**config.mk**
```make
export PLATFORM = ihp-sg13g2
export DESIGN_NAME = multicycle_ctrl
export DESIGN_NICKNAME = d
export VERILOG_FILES = /design/src/rtl/multicycle_ctrl.sv
export SDC_FILE = /design/constraint.sdc
export NUM_CORES = 1
export LEC_CHECK = 0
export BUFFER_PORTS_ARGS = -buffer_cell sg13g2_buf_2
export CORE_MARGIN = 25
export CORE_UTILIZATION = 35
export CTS_CLUSTER_SIZE = 5
export DETAILED_ROUTE_END_ITERATION = 10
export PLACE_DENSITY = 0.59
export SETUP_SLACK_MARGIN = 0.1
export SLEW_MARGIN = 20
export SYNTH_ARGS = -nofsm -noshare
export SYNTH_HDL_FRONTEND = slang
export SYNTH_SLANG_ARGS = --single-unit
export TNS_END_PERCENT = 20
```
**constraint.sdc**
```tcl
create_clock -name clk -period 4.5 [get_ports clk]
set_input_delay 1.125 -clock clk [delete_from_list [all_inputs] [get_ports clk]]
set_output_delay 1.125 -clock clk [all_outputs]
set_load 0.1 [all_outputs]
```
**src/rtl/multicycle_ctrl.sv**
```systemverilog
// multicycle_ctrl: multi-cycle control unit for the Mini-MIPS core.
// Owns pc/ir and sequences FETCH -> DECODE -> EXEC -> MEM -> WB, with
// ready handshakes on both memories and a retired-instruction counter.
// Optional build macro MULTICYCLE_MUL_EN: mul holds EXEC for MUL_LAT
// cycles using an internal down-counter (absent when the macro is undefined).
module multicycle_ctrl #(
    parameter int          ADDR_W   = 15,
    parameter int unsigned RESET_PC = 0,
    parameter int          CNT_W    = 16,
    parameter int          MUL_LAT  = 4
) (
    input  logic              clk,
    input  logic              rst,
    input  logic              imem_rdy,
    input  logic [31:0]       instr,
    input  logic              dmem_rdy,
    input  logic              alu_zero,
    input  logic              alu_neg,
    input  logic              alu_borrow,
    input  logic [ADDR_W-1:0] jr_addr,
    output logic [ADDR_W-1:0] pc,
    output logic [31:0]       ir,
    output logic [2:0]        state,
    output logic              imem_req,
    output logic              dmem_req,
    output logic              dmem_we,
    output logic              rf_we,
    output logic              rf_we2,
    output logic              f_rf_we,
    output logic [1:0]        wb_sel,
    output logic [5:0]        alu_op,
    output logic              halted,
    output logic              illegal,
    output logic [CNT_W-1:0]  retired
);

    typedef enum logic [2:0] {
        S_FETCH  = 3'd0,
        S_DECODE = 3'd1,
        S_EXEC   = 3'd2,
        S_MEM    = 3'd3,
        S_WB     = 3'd4,
        S_HALT   = 3'd5
    } state_t;

    typedef enum logic [3:0] {
        C_ILL, C_RTYPE, C_ITYPE, C_LW, C_SW, C_BR,
        C_J, C_JR, C_JAL, C_HALT, C_MFC1, C_FP
    } iclass_t;

    localparam logic [1:0] WB_ALU  = 2'd0;
    localparam logic [1:0] WB_MEM  = 2'd1;
    localparam logic [1:0] WB_LINK = 2'd2;
    localparam logic [1:0] WB_FPU  = 2'd3;
    localparam logic [5:0] OP_MUL  = 6'b101101;

    if (MUL_LAT < 1) begin : g_bad_mul_lat
        $error("MUL_LAT must be at least 1");
    end
    if (ADDR_W < 1 || ADDR_W > 26) begin : g_bad_addr_w
        $error("ADDR_W must be in 1..26");
    end

    // Opcode class; lw/sw must be matched before the generic I-type pattern.
    function automatic iclass_t classify(input logic [5:0] op);
        casez (op)
            6'b001110: return C_LW;
            6'b001111: return C_SW;
            6'b00????: return C_ITYPE;
            6'b10????: return C_RTYPE;
            6'b010???: return C_BR;
            6'b011000: return C_J;
            6'b011001: return C_JR;
            6'b011010: return C_JAL;
            6'b011111: return C_HALT;
            6'b111000: return C_MFC1;
            6'b11????: return C_FP;
            default:   return C_ILL;
        endcase
    endfunction

    state_t  state_q;
    iclass_t ir_cls;
    logic    is_mul;
    logic    br_taken;
    logic    exec_done;

    assign state  = state_q;
    assign ir_cls = classify(ir[31:26]);
    assign is_mul = (ir[31:26] == OP_MUL);

    // Fetch request is a plain decode of the state so the very first
    // post-reset FETCH cycle already requests; reset masks it.
    assign imem_req = (state_q == S_FETCH) && !rst;

    // ALU op from the latched instruction: R/I ops carry the ALU code in the
    // low opcode nibble (mul remapped to 11); memory ops add, branches subtract.
    always_comb begin
        alu_op = 6'd0;
        case (ir_cls)
            C_LW, C_SW: alu_op = 6'd1;
            C_BR:       alu_op = 6'd2;
            C_RTYPE, C_ITYPE: begin
                if (ir[29:26] == 4'd13)
                    alu_op = 6'd11;
                else if (ir[29:26] >= 4'd1 && ir[29:26] <= 4'd10)
                    alu_op = {2'b00, ir[29:26]};
            end
            default: alu_op = 6'd0;
        endcase
    end

    // Branch condition from the rs-rt flags, selected by the low opcode bits.
    always_comb begin
        case (ir[28:26])
            3'd0:    br_taken = alu_zero;
            3'd1:    br_taken = !alu_zero;
            3'd2:    br_taken = !alu_neg && !alu_zero;
            3'd3:    br_taken = !alu_neg;
            3'd4:    br_taken = alu_neg;
            3'd5:    br_taken = alu_neg || alu_zero;
            3'd6:    br_taken = alu_borrow;
            default: br_taken = !alu_borrow && !alu_zero;
        endcase
    end

`ifdef MULTICYCLE_MUL_EN
    localparam int MC_W = (MUL_LAT > 1) ? $clog2(MUL_LAT) : 1;
    logic [MC_W-1:0] mul_cnt;
    assign exec_done = !is_mul || (mul_cnt == '0);
`else
    assign exec_done = 1'b1;
`endif

    // Main sequencer: state, pc/ir, retired counter and registered strobes.
    always_ff @(posedge clk or posedge rst) begin
        if (rst) begin
            state_q  <= S_FETCH;
            pc       <= ADDR_W'(RESET_PC);
            ir       <= '0;
            retired  <= '0;
            dmem_req <= 1'b0;
            dmem_we  <= 1'b0;
            rf_we    <= 1'b0;
            rf_we2   <= 1'b0;
            f_rf_we  <= 1'b0;
            wb_sel   <= WB_ALU;
            halted   <= 1'b0;
            illegal  <= 1'b0;
`ifdef MULTICYCLE_MUL_EN
            mul_cnt  <= '0;
`endif
        end else begin
            // write strobes and illegal are single-cycle pulses
            rf_we   <= 1'b0;
            rf_we2  <= 1'b0;
            f_rf_we <= 1'b0;
            wb_sel  <= WB_ALU;
            illegal <= 1'b0;
            case (state_q)
                S_FETCH: begin
                    if (imem_rdy) begin
                        ir      <= instr;
                        pc      <= pc + 1'b1;
                        illegal <= (classify(instr[31:26]) == C_ILL);
                        state_q <= S_DECODE;
                    end
                end
                S_DECODE: begin
                    case (ir_cls)
                        C_ILL: begin
                            retired <= retired + 1'b1;
                            state_q <= S_FETCH;
                        end
                        C_HALT: begin
                            retired <= retired + 1'b1;
                            halted  <= 1'b1;
                            state_q <= S_HALT;
                        end
                        default: begin
`ifdef MULTICYCLE_MUL_EN
                            mul_cnt <= MC_W'(MUL_LAT - 1);
`endif
                            state_q <= S_EXEC;
                        end
                    endcase
                end
                S_EXEC: begin
                    if (exec_done) begin
                        case (ir_cls)
                            C_LW: begin
                                dmem_req <= 1'b1;
                                state_q  <= S_MEM;
                            end
                            C_SW: begin
                                dmem_req <= 1'b1;
                                dmem_we  <= 1'b1;
                                state_q  <= S_MEM;
                            end
                            C_BR: begin
                                if (br_taken) pc <= ir[ADDR_W-1:0];
                                retired <= retired + 1'b1;
                                state_q <= S_FETCH;
                            end
                            C_J: begin
                                pc      <= ir[ADDR_W-1:0];
                                retired <= retired + 1'b1;
                                state_q <= S_FETCH;
                            end
                            C_JR: begin
                                pc      <= jr_addr;
                                retired <= retired + 1'b1;
                                state_q <= S_FETCH;
                            end
                            C_JAL: begin
                                // link value is the pc shown during this cycle
                                pc      <= ir[ADDR_W-1:0];
                                rf_we   <= 1'b1;
                                wb_sel  <= WB_LINK;
                                state_q <= S_WB;
                            end
                            C_MFC1: begin
                                rf_we   <= 1'b1;
                                wb_sel  <= WB_FPU;
                                state_q <= S_WB;
                            end
                            C_FP: begin
                                f_rf_we <= 1'b1;
                                state_q <= S_WB;
                            end
                            default: begin
                                rf_we   <= 1'b1;
                                rf_we2  <= is_mul;
                                state_q <= S_WB;
                            end
                        endcase
                    end
`ifdef MULTICYCLE_MUL_EN
                    else begin
                        mul_cnt <= mul_cnt - 1'b1;
                    end
`endif
                end
                S_MEM: begin
                    if (dmem_rdy) begin
                        dmem_req <= 1'b0;
                        dmem_we  <= 1'b0;
                        if (ir_cls == C_SW) begin
                            retired <= retired + 1'b1;
                            state_q <= S_FETCH;
                        end else begin
                            rf_we   <= 1'b1;
                            wb_sel  <= WB_MEM;
                            state_q <= S_WB;
                        end
                    end
                end
                S_WB: begin
                    retired <= retired + 1'b1;
                    state_q <= S_FETCH;
                end
                S_HALT: state_q <= S_HALT;
                default: state_q <= S_FETCH;
            endcase
        end
    end

endmodule

```
==> Word-level counts from Yosys, hierarchy flattened <==
Cells that the tools add are included.
{ "word_totals": {"out_inout_bits": 82, "word_cells": 147, "input_bits": 54, "regBits": 75} }
{ "classes": {"n_mux": 46, "eq_ne": 53, "add_sub_neg": 2, "order_cmp": 2, "reduce_logical": 32} }
{ "ops": {"columns": ["cell", "n"], "rows": [
  ["$mux 16", 4],
  ["$pmux 16 s4", 1],
  ["$pmux 4 s8", 2],
  ["$eq 6x5->1 const B", 8],
  ["$pmux 15 s3", 1],
  ["$mux 15", 2],
  ["$pmux 15 s2", 1],
  ["$eq 6x4->1 const B", 4],
  ["$mux 4", 6],
  ["$eq 4x4->1 const B", 5],
  ["$eq 3x2->1 const B", 6],
  ["$eq 6x6->1 const B", 3],
  ["$add 16x1->16 const B", 1],
  ["$eq 4x3->1 const B", 4],
  ["$pmux 4 s2", 2],
  ["$add 15x1->15 const B", 1],
  ["$eq 3x3->1 const B", 5],
  ["$pmux 3 s5", 1],
  ["$mux 1", 14],
  ["$ne 2x2->1 const B", 7],
  ["$pmux 3 s2", 2],
  ["$pmux 4 s3", 1],
  ["$mux 3", 3],
  ["$eq 2x2->1 const B", 4],
  ["26 further kinds", 47]
]} }

==> Logic depth before layout (Yosys ltp) <==
Gate-level depths: netlist of the first run.
{ "logic_depth": {"word_depth": 9, "ltp_mapped": 9, "depth_no_buf": 5} }

==> Least setup slack after synthesis of the first run <==
Ideal clock, no wire load.
{ "synth_path": {"path_type": "in2out", "start": "in rst", "end": "out imem_req", "t_arrival_ns": 2.057, "cell_stages": 1, "required_ns": 3.375, "path_buffers": 0, "setup_slack_ns": 1.318, "cell_sequence": "nor3_1"} }
{ "synth_via": {"elab_chain_cells": 2} }
{ "synth_rtl": {"columns": ["item", "line", "text"], "rows": [
  ["start: declaration", "13", "input logic rst,"],
  ["$logic_not 1->1 (no line)", null, null],
  ["$logic_and 1x1->1", "94", "assign imem_req = (state_q == S_FETCH) && !rst;"],
  ["end: declaration", "24", "output logic imem_req,"]
]} }
Every way passes these cells.

==> Worst setup path after layout of the first run <==
Same ends and word-level chain as after synthesis.

==> results of run 1 <==
-- through the flow --
stage | util [%] | hold WS [ns] | power [uW] | cell area (um2) | worst slack (ns)
6_report | 44.9 | 0.288 | 4010 | 9510 | 1.84
5_1_grt | 44.9 | 0.306 | 4200 | 9510 | 1.82
4_1_cts | 44.9 | 0.288 | 4050 | 9510 | 1.83
3_5_place_dp | 41.2 | 0.281 | 3280 | 8730 | 1.83
2_1_floorplan | - | 0.543 | 2930 | 7660 | 1.32
3_3_place_gp | 41.2 | 0.266 | 3270 | 8730 | 1.84
-- sequential cells by signal, summed over array words and instances, names as in the netlist --
register / cells
state: 3
pc: 15
ir: 32
dmem_req: 1
illegal: 1
rf_we: 1
wb_sel: 2
rf_we2: 1
dmem_we: 1
retired: 16
f_rf_we: 1
halted: 1
-- final cells by class --
cell class	count	share of cell area, %
inverters	20	1.16
tie cells	2	0.153
clock inverters	5	0.286
multi-input cells	286	36.0
repair buffers	175	15.9
flip-flops and latches	75	38.7
clock buffers	17	7.88
-- power by group through the flow --
stage	sequential, uW	clock, uW	combinational [uW]
finish	1400	759	1850
global route	1440	804	1960
CTS	1410	777	1870
detailed placement	1410	0	1870
global placement	1410	0	1860
floorplan	2180	0	753
-- logic make-up (layout without fill, tap and decap cells) --
| group | count (synthesis) | after routing | synth area share [%] |
|---|---|---|---|
| flip-flops | 75 | 75 | 48.0 |
| multiplexers | 48 | 48 | 11.6 |
| XOR/XNOR | 17 | 17 | 3.23 |
| buffers and inverters | 59 | 217 | 7.21 |
| other | 1 | 2 | 0.0949 |
| AO/OA/AOI/OAI | 86 | 86 | 12.4 |
| AND/OR/NAND/NOR | 135 | 135 | 17.4 |
-- per-layer routing --
metal   vias up  track usage, %  part of all wire (%)
Metal1     1880               -                     -
Metal4        2          0.0453                   1.7
Metal3       66            11.0                    51
Metal2     1595            13.8                    47
Metal5        -               0                 0.011
-- layout by cell type (no fill, tap or decap), drive strengths merged, types with 10 or more instances in the layout --
cell / netlist / final
buf: 39 / 192
dfrbpq: 75 / 75
nand2: 23 / 23
o21ai: 23 / 23
a21o: 10 / 10
a221oi: 13 / 13
nand3: 17 / 17
nor2: 15 / 15
nand2b: 11 / 11
nor3: 17 / 17
inv: 20 / 25
a21oi: 34 / 34
xor2: 12 / 12
mux2: 47 / 47
nand4: 12 / 12
-- cell usage after synthesis, types with 11 or more instances --
master     n
nand3_1   17
nor2_1    14
a221oi_1  13
nor3_1    13
nand4_1   12
a21oi_1   24
o21ai_1   23
mux2_1    47
dfrbpq_1  75
xor2_1    12
buf_1     19
nand2b_1  11
inv_1     19
nand2_1   23
-- path summary, 6_finish.rpt --
path                                  start           to  depth (start not counted)
worst max-delay path                    rst     imem_req                          3
worst min-delay path            retired[11]  retired[11]                          1
worst max register to register       ir[30]        pc[1]                          7
worst min register to register  retired[11]  retired[11]                          1
max in group asynchronous               rst       ir[20]                          6
min in group asynchronous               rst        pc[3]                          2
==> metrics.md, run 1 <==
| Metric | Value |
|---|---|
| Drt drc | 0 |
| IO Port Bufs | about 130 |
| Worst rel slew slack | 80.0% |
| Comb power frac | around 46% |
| Routed wl Metal4 | 294 um |
| Slew Limit Fails | 0 |
| Cell Pwr Density | 422 mW/mm2 |
| Hold crit path type | register to register |
| Inst Count DP | about 560 |
| CTS resizes | 0 |
| First-pass GRT wire length | 26.9 mm |
| Post-CTS setup buffer count | 0 |
| Top Ports | roughly 140 |
| Clock period minus final worst setup slack | between 2 and 3 ns |
| Sw Ratio | 44.0% |
| Sequential Power Share | about a third |
| All-Layer GR Usage | 6.13% |
| Register area | 0.00367 mm2 |
| Die Y | 198 um |
| WS Path Type | primary input to output port |
| Crit-path max FO | 2 |
| Fillcell total | around 1300 |
| P_leak | slightly below 0.8 uW |
| Share of post-route cells with drive strength above 1 | 29.3% |
| H-tree depth | 4 |
| WP buf/inv | 2 |
| Sequential area share after synthesis | 48.0% |
| Post-CTS Hold Fix Bufs | 0 |
| Crit. End Element | output port |
| Clk root buf | buf_8 |
| Post-synthesis cell count | 421 |
| Die ar. | approximately 0.039 mm2 |
| Crit path top cell by count | buf_2 |
| Die Wd | 198 um |
| Maximum clock frequency | 0.376 GHz |
| Footprint of the multi-input gates | approximately 0.0034 mm2 |
| VDD IR max | 2.65 mV |
| #FFs+latches synth | 75 |
| Unrepaired setup endpoints after global routing | no |
| CP required | roughly 3.4 ns |
| Antenna violations before repair | 0 |
| Max Root-Sink Buffers | 2 |
| Yosys top cell area share | 48.0% |
| Largest net degree at the start of global routing | 17 |
| Nets | around 630 |
| Clock power frac | between 10% and 20% |
| Gr ovfl total | 0 |
| Top_reg_cell synth | dfrbpq_1 |
| Unique cell type count in the Yosys netlist | 38 |
| Cell Count, Final, Fillers Out | just under 600 |
| Final setup viols | 0 |
| Core Area | about 0.021 mm2 |
| Post-Synthesis Cell Area | between 0.007 and 0.008 mm2 |
| Worst R2R Setup Slack | 2.56 ns |
| Arrival time at the worst endpoint | 1.53 ns |
| Initial DRC Count | 237 |
| Post-synth top area cell | dfrbpq_1 |
| Area grow syn2layout | 24.2% |
| Tapcell count | 0 |
| # Max-Cap Violations | 0 |
| Initial core utilization | 36.1% |
| Via count | roughly 3500 |
| Status | complete, but fails checks |
| Wire length per cell | 30.6 um |
| Clock Skew | 0.00352 ns |
| Mean post-synth cell area | 18.2 um2 |
| Latest clock arrival within the worst-skew pair | 0.29 ns |
| Final Hold Viols | 0 |
| Row Count | 38 |
| Clk sinks | 75 |
| Max-fanout violation count | 1 |
| ANT cells | 0 |
| Antenna Violating Nets Remaining | 0 |
| TritonCTS Buffers | 17 |
| GP Congestion | 0.573 |
| Final Cycle Share | 59.1% |
| Synth warn | 1 |
| Slew @ Worst Pin | 0.501 ns |
| Vias per Instance | 6.11 |
| Crit-path cells | buf_2 > nor3_1 > buf_2 |
| CTS tree | done |
| DRT Metal2 WL | roughly 8.4 mm |
| Failing checks | fanout limit |
| DR WL Metal3 | between 9 and 10 mm |
| Clock transition at path regs | 0.03 ns |
| CP max-delay cell | buf_2 |
| Power Internal | roughly 2200 uW |
| Final TNS setup | 0 ns |
| Critical Path Source Type | primary input |
| Routed wire length | 17.7 mm |
| CP peak stage delay | between 0.2 and 0.3 ns |
| Synth area leaders | dfrbpq_1 48%, mux2_1 11%, a21oi_1 2.8% |
| Initial DRT Pass Iterations | 6 |
| HPWL Detailed | approximately 14 mm |
| Cell family with most CP delay | buffers and inverters |
| Sw power | around 1800 uW |
| Number of global-route vias before repair | 3833 |
Note: power is estimated with default switching activity, not from simulation.
==> run 2: changes to the inputs <==
--- a/config.mk
+++ b/config.mk
@@ -10,7 +10,7 @@
 export CORE_UTILIZATION = 35
 export CTS_CLUSTER_SIZE = 5
 export DETAILED_ROUTE_END_ITERATION = 10
-export PLACE_DENSITY = 0.59
+export PLACE_DENSITY = 0.62
 export SETUP_SLACK_MARGIN = 0.1
 export SLEW_MARGIN = 20
 export SYNTH_ARGS = -nofsm -noshare
==> constraint.sdc (replaced) <==
create_clock -name clk -period 2.2 [get_ports clk]
set_input_delay 0.55 -clock clk [delete_from_list [all_inputs] [get_ports clk]]
set_output_delay 0.55 -clock clk [all_outputs]
set_load 0.1 [all_outputs]
==> metrics.md, run 2 (synthesis results as in run 1) <==
| Metric | Value |
|---|---|
| Most common cell after layout, fill and taps aside | buf_2 (unchanged) |
| Unrepaired setup endpoints after global routing | no (unchanged) |
| Hold Path End | retired[15] (was retired[11]) |
| RR Endpoint | pc[3] (was pc[1]) |
| HPWL Detailed | 14.6 mm (was 14.4 mm) |
| Tot Pwr | 8260 uW (was 4010 uW) |
| Vias per Instance | 6.13 (was 6.11) |
| Max FFs per register | 32 (unchanged) |
| Failing checks | fanout limit (unchanged) |
| Hold crit path type | register to register (unchanged) |
| CP max-delay cell | dfrbpq_1 (was buf_2) |
| Clock period minus final worst setup slack | roughly 2.0 ns |
| ANT cells | 0 (unchanged) |
| Arrival time at the worst endpoint | 1.40 ns (was 1.53 ns) |
| Antenna Violating Nets Remaining | 0 (unchanged) |
| Crit-path max FO | 8 (was 2) |
| Maximum clock frequency | 0.512 GHz |
| Hold path depth | 1 (unchanged) |
| WS Path Type | register to output port (was primary input to output port) |
| H-tree depth | 4 (unchanged) |
| Top reg by flops | ir (unchanged) |
| Wire length per cell | 31.0 um (was 30.6 um) |
| Max Root-Sink Buffers | 2 (unchanged) |
| Crit. End Element | output port (unchanged) |
| Clk root buf | buf_8 (unchanged) |
| Status | complete, but fails checks (unchanged) |
| Commonest cells after routing, fill and taps aside | 134 x buf_2, 75 x dfrbpq_1, 47 x mux2_1 (was 133 x buf_2, 75 x dfrbpq_1, 47 x mux2_1) |
| Cell Pwr Density | 864 mW/mm2 (was 422 mW/mm2) |
| GP Congestion | 0.561 (was 0.573) |
| Largest net degree at the start of global routing | 17 (unchanged) |
| Die Wd | 198 um (unchanged) |
| Crit-path cells | buf_1 > nor2b_1 > a22oi_1 > o21ai_1 > buf_2 (was buf_2 > nor3_1 > buf_2) |
| Worst rel slew slack | 85.7% (was 80.0%) |
| Die Y | 198 um (unchanged) |
| IO Port Bufs | 133 (unchanged) |
| FF-to-FF path depth | 9 (was 7) |
| Tapcell count | 0 (unchanged) |
| Area after DPL | 0.00878 mm2 (was 0.00873 mm2) |
| Regs by FF count | ir: 32 flops, retired: 16 flops, pc: 15 flops (unchanged) |
| Inst Count DP | 563 (was 558) |
| Setup WS pre-CTS | 0.376 ns (was 1.83 ns) |
| Clk sinks | 75 (unchanged) |
| Reg2reg start | ir[30] (unchanged) |
| Core Area | 0.0212 mm2 (unchanged) |
| # Max-Cap Violations | 0 (unchanged) |
| Die ar. | 0.0391 mm2 (unchanged) |
| Initial core utilization | 36.1% (unchanged) |
| Clock Skew | 0.00370 ns (was 0.00352 ns) |
| Gr ovfl total | 0 (unchanged) |
| All-Layer GR Usage | 6.21% (was 6.13%) |
| Initial DRT Pass Iterations | 4 (was 6) |
| VDD IR max | 9.14 mV (was 2.65 mV) |
| Row Count | 38 (unchanged) |
| Routed wire length | 18.2 mm (was 17.7 mm) |
| Drt drc | 0 (unchanged) |
| Clock transition at path regs | 0.03 ns (about the same) |
| Slew @ Worst Pin | 0.359 ns (was 0.501 ns) |
| Latest clock arrival within the worst-skew pair | 0.29 ns (about the same) |
| CTS tree | done (unchanged) |
| Final Cycle Share | 88.8% |
| Post-CTS Hold Fix Bufs | 0 (unchanged) |
| Sw Ratio | 44.2% (was 44.0%) |
| Final Hold Viols | 0 (unchanged) |
| Worst R2R Setup Slack | 0.53 ns (was 2.56 ns) |
| Sw power | 3650 uW (was 1760 uW) |
| Sequential Power Share | 34.6% (was 35.0%) |
| Slew Limit Fails | 0 (unchanged) |
| Final TNS setup | 0 ns (unchanged) |
| Top Ports | 136 (unchanged) |
| First-pass GRT wire length | 27.3 mm (was 26.9 mm) |
| Clock power frac | 19.0% (was 18.9%) |
| Post-CTS setup buffer count | 0 (unchanged) |
| TritonCTS Buffers | 17 (unchanged) |
| Setup ws final | 0.247 ns (was 1.84 ns) |
| Antenna violations before repair | 0 (unchanged) |
| Initial DRC Count | 187 (was 237) |
| HP Start | retired[15] (was retired[11]) |
| CTS resizes | 0 (unchanged) |
| Power Internal | 4600 uW (was 2250 uW) |
| CP required | 1.65 ns (was 3.38 ns) |
| Number of global-route vias before repair | 3842 (was 3833) |
| P_leak | 0.790 uW (was 0.789 uW) |
| Area grow syn2layout | 24.9% (was 24.2%) |
| Via count | 3588 (was 3543) |
| Critical Path Source Type | register (was primary input) |
| Comb power frac | 46.4% (was 46.1%) |
| Final setup viols | 0 (unchanged) |
| Nets | 636 (was 631) |
| Cell area after layout | 0.00956 mm2 (was 0.00951 mm2) |
| Critical Path Start | ir[26] (was rst) |
| Cell Count, Final, Fillers Out | 585 (was 580) |
| CP peak stage delay | 0.26 ns (was 0.25 ns) |
| Max-fanout violation count | 1 (unchanged) |
| Share of post-route cells with drive strength above 1 | 29.6% (was 29.3%) |
[run 2: power groups by stage]
stage          Combinational [uW]  Sequential, uW  Clock, uW
2_1_floorplan                1540            4460          0
3_3_place_gp                 3830            2860          0
3_5_place_dp                 3850            2870          0
4_1_cts                      3850            2860       1600
5_1_grt                      4040            2920       1660
6_report                     3830            2860       1570
[run 2: metrics by stage]
step                hold slack [ns]  utilization (%)
finish                        0.273             45.2
CTS                           0.280             45.2
global route                  0.290             45.2
global placement              0.267             41.5
floorplan                     0.543                -
detailed placement            0.272             41.5
[run 2: worst max path at each step]
stage | endpoint | slack, ns
final | alu_op[1] | 0.25
after global routing | alu_op[1] | 0.12
after CTS | alu_op[1] | 0.23
after detailed placement | pc[3] | 0.38
after global placement | pc[4] | 0.44
after floorplan | alu_op[1] | 0.004
[run 2: routing by layer]
| metal | track usage [%] | routed length [um] | up-vias |
|---|---|---|---|
| Metal2 | 14.2 | 8970 | 1668 |
| Metal5 | 0 | 2 | - |
| Metal1 | - | - | 1884 |
| Metal4 | 0 | 95 | 2 |
| Metal3 | 11.0 | 9090 | 34 |
[run 2: final cells by class]
| class | count | area [um2] |
|---|---|---|
| clock buffers | 17 | 749 |
| clock inverters | 5 | 27.2 |
| fillers | 1261 | 11600 |
| inverters | 20 | 111 |
| multi-input cells | 286 | 3430 |
| flip-flops and latches | 75 | 3670 |
| tie cells | 2 | 14.5 |
| repair buffers | 180 | 1560 |
[run 2: worst max-delay path, delay by kind of cell, from the launching register on]
kind                   cells  cell delay [ns]
and+or+nand+nor            1             0.21
AOI/OAI and AO/OA          2             0.21
DFF                        1             0.26
buffers and inverters      2             0.43
==> run 3: changes to the inputs <==
--- a/config.mk
+++ b/config.mk
@@ -7,11 +7,11 @@
 export LEC_CHECK = 0
 export BUFFER_PORTS_ARGS = -buffer_cell sg13g2_buf_2
 export CORE_MARGIN = 25
-export CORE_UTILIZATION = 35
+export CORE_UTILIZATION = 48
 export CTS_CLUSTER_SIZE = 5
 export DETAILED_ROUTE_END_ITERATION = 10
-export PLACE_DENSITY = 0.62
-export SETUP_SLACK_MARGIN = 0.1
+export PLACE_DENSITY = 0.8
+export SETUP_SLACK_MARGIN = 0.5
 export SLEW_MARGIN = 20
 export SYNTH_ARGS = -nofsm -noshare
 export SYNTH_HDL_FRONTEND = slang
==> metrics.md, run 3 (synthesis results as in run 1) <==
| Metric | Value |
|---|---|
| Via count | 3776 (was 3588) |
| Worst rel slew slack | 81.9% (was 85.7%) |
| VDD IR max | 14.6 mV (was 9.14 mV) |
| Antenna violations before repair | 0 (unchanged) |
| Number of global-route vias before repair | 3906 (was 3842) |
| Crit. End Element | output port (unchanged) |
| HP Start | retired[15] (unchanged) |
| Area after DPL | 0.00883 mm2 (was 0.00878 mm2) |
| CP required | 1.65 ns (about the same) |
| Worst R2R Setup Slack | 0.62 ns (was 0.53 ns) |
| Failing checks | fanout limit (unchanged) |
| Unrepaired setup endpoints after global routing | yes (was no) |
| Max-fanout violation count | 1 (unchanged) |
| Largest net degree at the start of global routing | 17 (unchanged) |
| Most common cell after layout, fill and taps aside | buf_2 (unchanged) |
| Tot Pwr | 7860 uW (was 8260 uW) |
| Hold crit path type | register to register (unchanged) |
| Inst Count DP | 566 (was 563) |
| ANT cells | 0 (unchanged) |
| Regs by FF count | ir: 32 flops, retired: 16 flops, pc: 15 flops (unchanged) |
| All-Layer GR Usage | 7.74% (was 6.21%) |
| Die ar. | 0.0311 mm2 (was 0.0391 mm2) |
| Setup WS pre-CTS | 0.534 ns (was 0.376 ns) |
| Final Cycle Share | 76.8% (was 88.8%) |
| Final setup viols | 0 (unchanged) |
| Reg2reg start | state[1] (was ir[30]) |
| Slew Limit Fails | 0 (unchanged) |
| Cell Pwr Density | 825 mW/mm2 (was 864 mW/mm2) |
| TritonCTS Buffers | 17 (unchanged) |
| Core Area | 0.0157 mm2 (was 0.0212 mm2) |
| Wire length per cell | 29.9 um (was 31.0 um) |
| Setup ws final | 0.510 ns (was 0.247 ns) |
| Antenna Violating Nets Remaining | 0 (unchanged) |
| Clock transition at path regs | 0.03 ns (about the same) |
| Clock Skew | 0.0101 ns (was 0.00370 ns) |
| Initial DRT Pass Iterations | 5 (was 4) |
| Vias per Instance | 6.25 (was 6.13) |
| First-pass GRT wire length | 27.3 mm (unchanged) |
| Critical Path Start | ir[29] (was ir[26]) |
| WS Path Type | register to output port (unchanged) |
| IO Port Bufs | 133 (unchanged) |
| Gr ovfl total | 0 (unchanged) |
| Clock period minus final worst setup slack | 1.69 ns (was 1.95 ns) |
| Initial core utilization | 48.8% (was 36.1%) |
| Status | complete, but fails checks (unchanged) |
| Nets | 655 (was 636) |
| Cell area after layout | 0.00952 mm2 (was 0.00956 mm2) |
| Max Root-Sink Buffers | 2 (unchanged) |
| Tapcell count | 0 (unchanged) |
| Crit-path max FO | 5 (was 8) |
| GP Congestion | 0.552 (was 0.561) |
| P_leak | 0.455 uW (was 0.790 uW) |
| Die Wd | 176 um (was 198 um) |
| Arrival time at the worst endpoint | 1.14 ns (was 1.40 ns) |
| Initial DRC Count | 290 (was 187) |
| Final TNS setup | 0 ns (unchanged) |
| Row Count | 33 (was 38) |
| Die Y | 176 um (was 198 um) |
| Final Hold Viols | 0 (unchanged) |
| Critical Path Source Type | register (unchanged) |
| Clk sinks | 75 (unchanged) |
| Top Ports | 136 (unchanged) |
| Clk root buf | buf_4 (was buf_8) |
| Latest clock arrival within the worst-skew pair | 0.34 ns (was 0.29 ns) |
| HPWL Detailed | 14.4 mm (was 14.6 mm) |
| Cell Count, Final, Fillers Out | 604 (was 585) |
| Max FFs per register | 32 (unchanged) |
| Commonest cells after routing, fill and taps aside | 138 x buf_2, 71 x dfrbpq_1, 51 x buf_1 (was 134 x buf_2, 75 x dfrbpq_1, 47 x mux2_1) |
| Top reg by flops | ir (unchanged) |
| Routed wire length | 18.1 mm (was 18.2 mm) |
| Slew @ Worst Pin | 0.455 ns (was 0.359 ns) |
| # Max-Cap Violations | 0 (unchanged) |
| Maximum clock frequency | 0.592 GHz (was 0.512 GHz) |
| Post-CTS Hold Fix Bufs | 0 (unchanged) |
| CTS tree | done (unchanged) |
| Share of post-route cells with drive strength above 1 | 33.1% (was 29.6%) |
| Area grow syn2layout | 24.5% (was 24.9%) |
| Drt drc | 0 (unchanged) |
| H-tree depth | 4 (unchanged) |
[run 3: changes by cell type in the layout (fill, tap and decap cells not counted), sizes merged]
cell and delta:
buf +19
[run 3: power breakdown]
group,switching [uW],internal (uW)
logic,2920,1140
clock network,364,554
registers,333,2540
[run 3: final cells by class]
cell class,count,area (um2)
inverters,20,116
tie cells,2,14.5
clock buffers,17,392
multi-input cells,286,3460
fillers,809,6160
flip-flops and latches,75,3680
repair buffers,199,1830
clock inverters,5,27.2
[run 3: path summary, 6_finish.rpt]
kind	end	cells past startpoint
max	alu_op[1]	7
min	retired[15]	1
max reg2reg	pc[7]	7
min reg2reg	retired[15]	1
max in group asynchronous	ir[11]	4
min in group asynchronous	halted	2
[run 3: per-layer routing]
| metal | up-vias | global-route usage (%) | wire length [um] |
|---|---|---|---|
| Metal5 | - | 0 | 20 |
| Metal4 | 3 | 0.0144 | 584 |
| Metal3 | 108 | 11.8 | 7740 |
| Metal2 | 1744 | 20.1 | 9730 |
| Metal1 | 1921 | - | - |
[run 3: critical path, cell delays in order, from the launching register on]
cell and delay (ns):
dfrbpq_2 0.20, buf_8 0.08, buf_16 0.06, nand2_2 0.07, inv_2 0.04, a22oi_1 0.07, o21ai_1 0.14, buf_8 0.14
[run 3: per-stage QoR]
stage                     hold WS (ns)  util [%]
after global placement           0.273      56.3
final                            0.281      60.7
after floorplan                  0.543         -
after global routing             0.291      60.7
after CTS                        0.279      59.6
after detailed placement         0.271      56.3
[run 3: repair_timing]
item | in CTS | in global routing
setup buffers | 1 | 15
endpoints found under the setup margin | 4 | 21
pin swaps | 1 | 4
resized for setup | 19 | 14
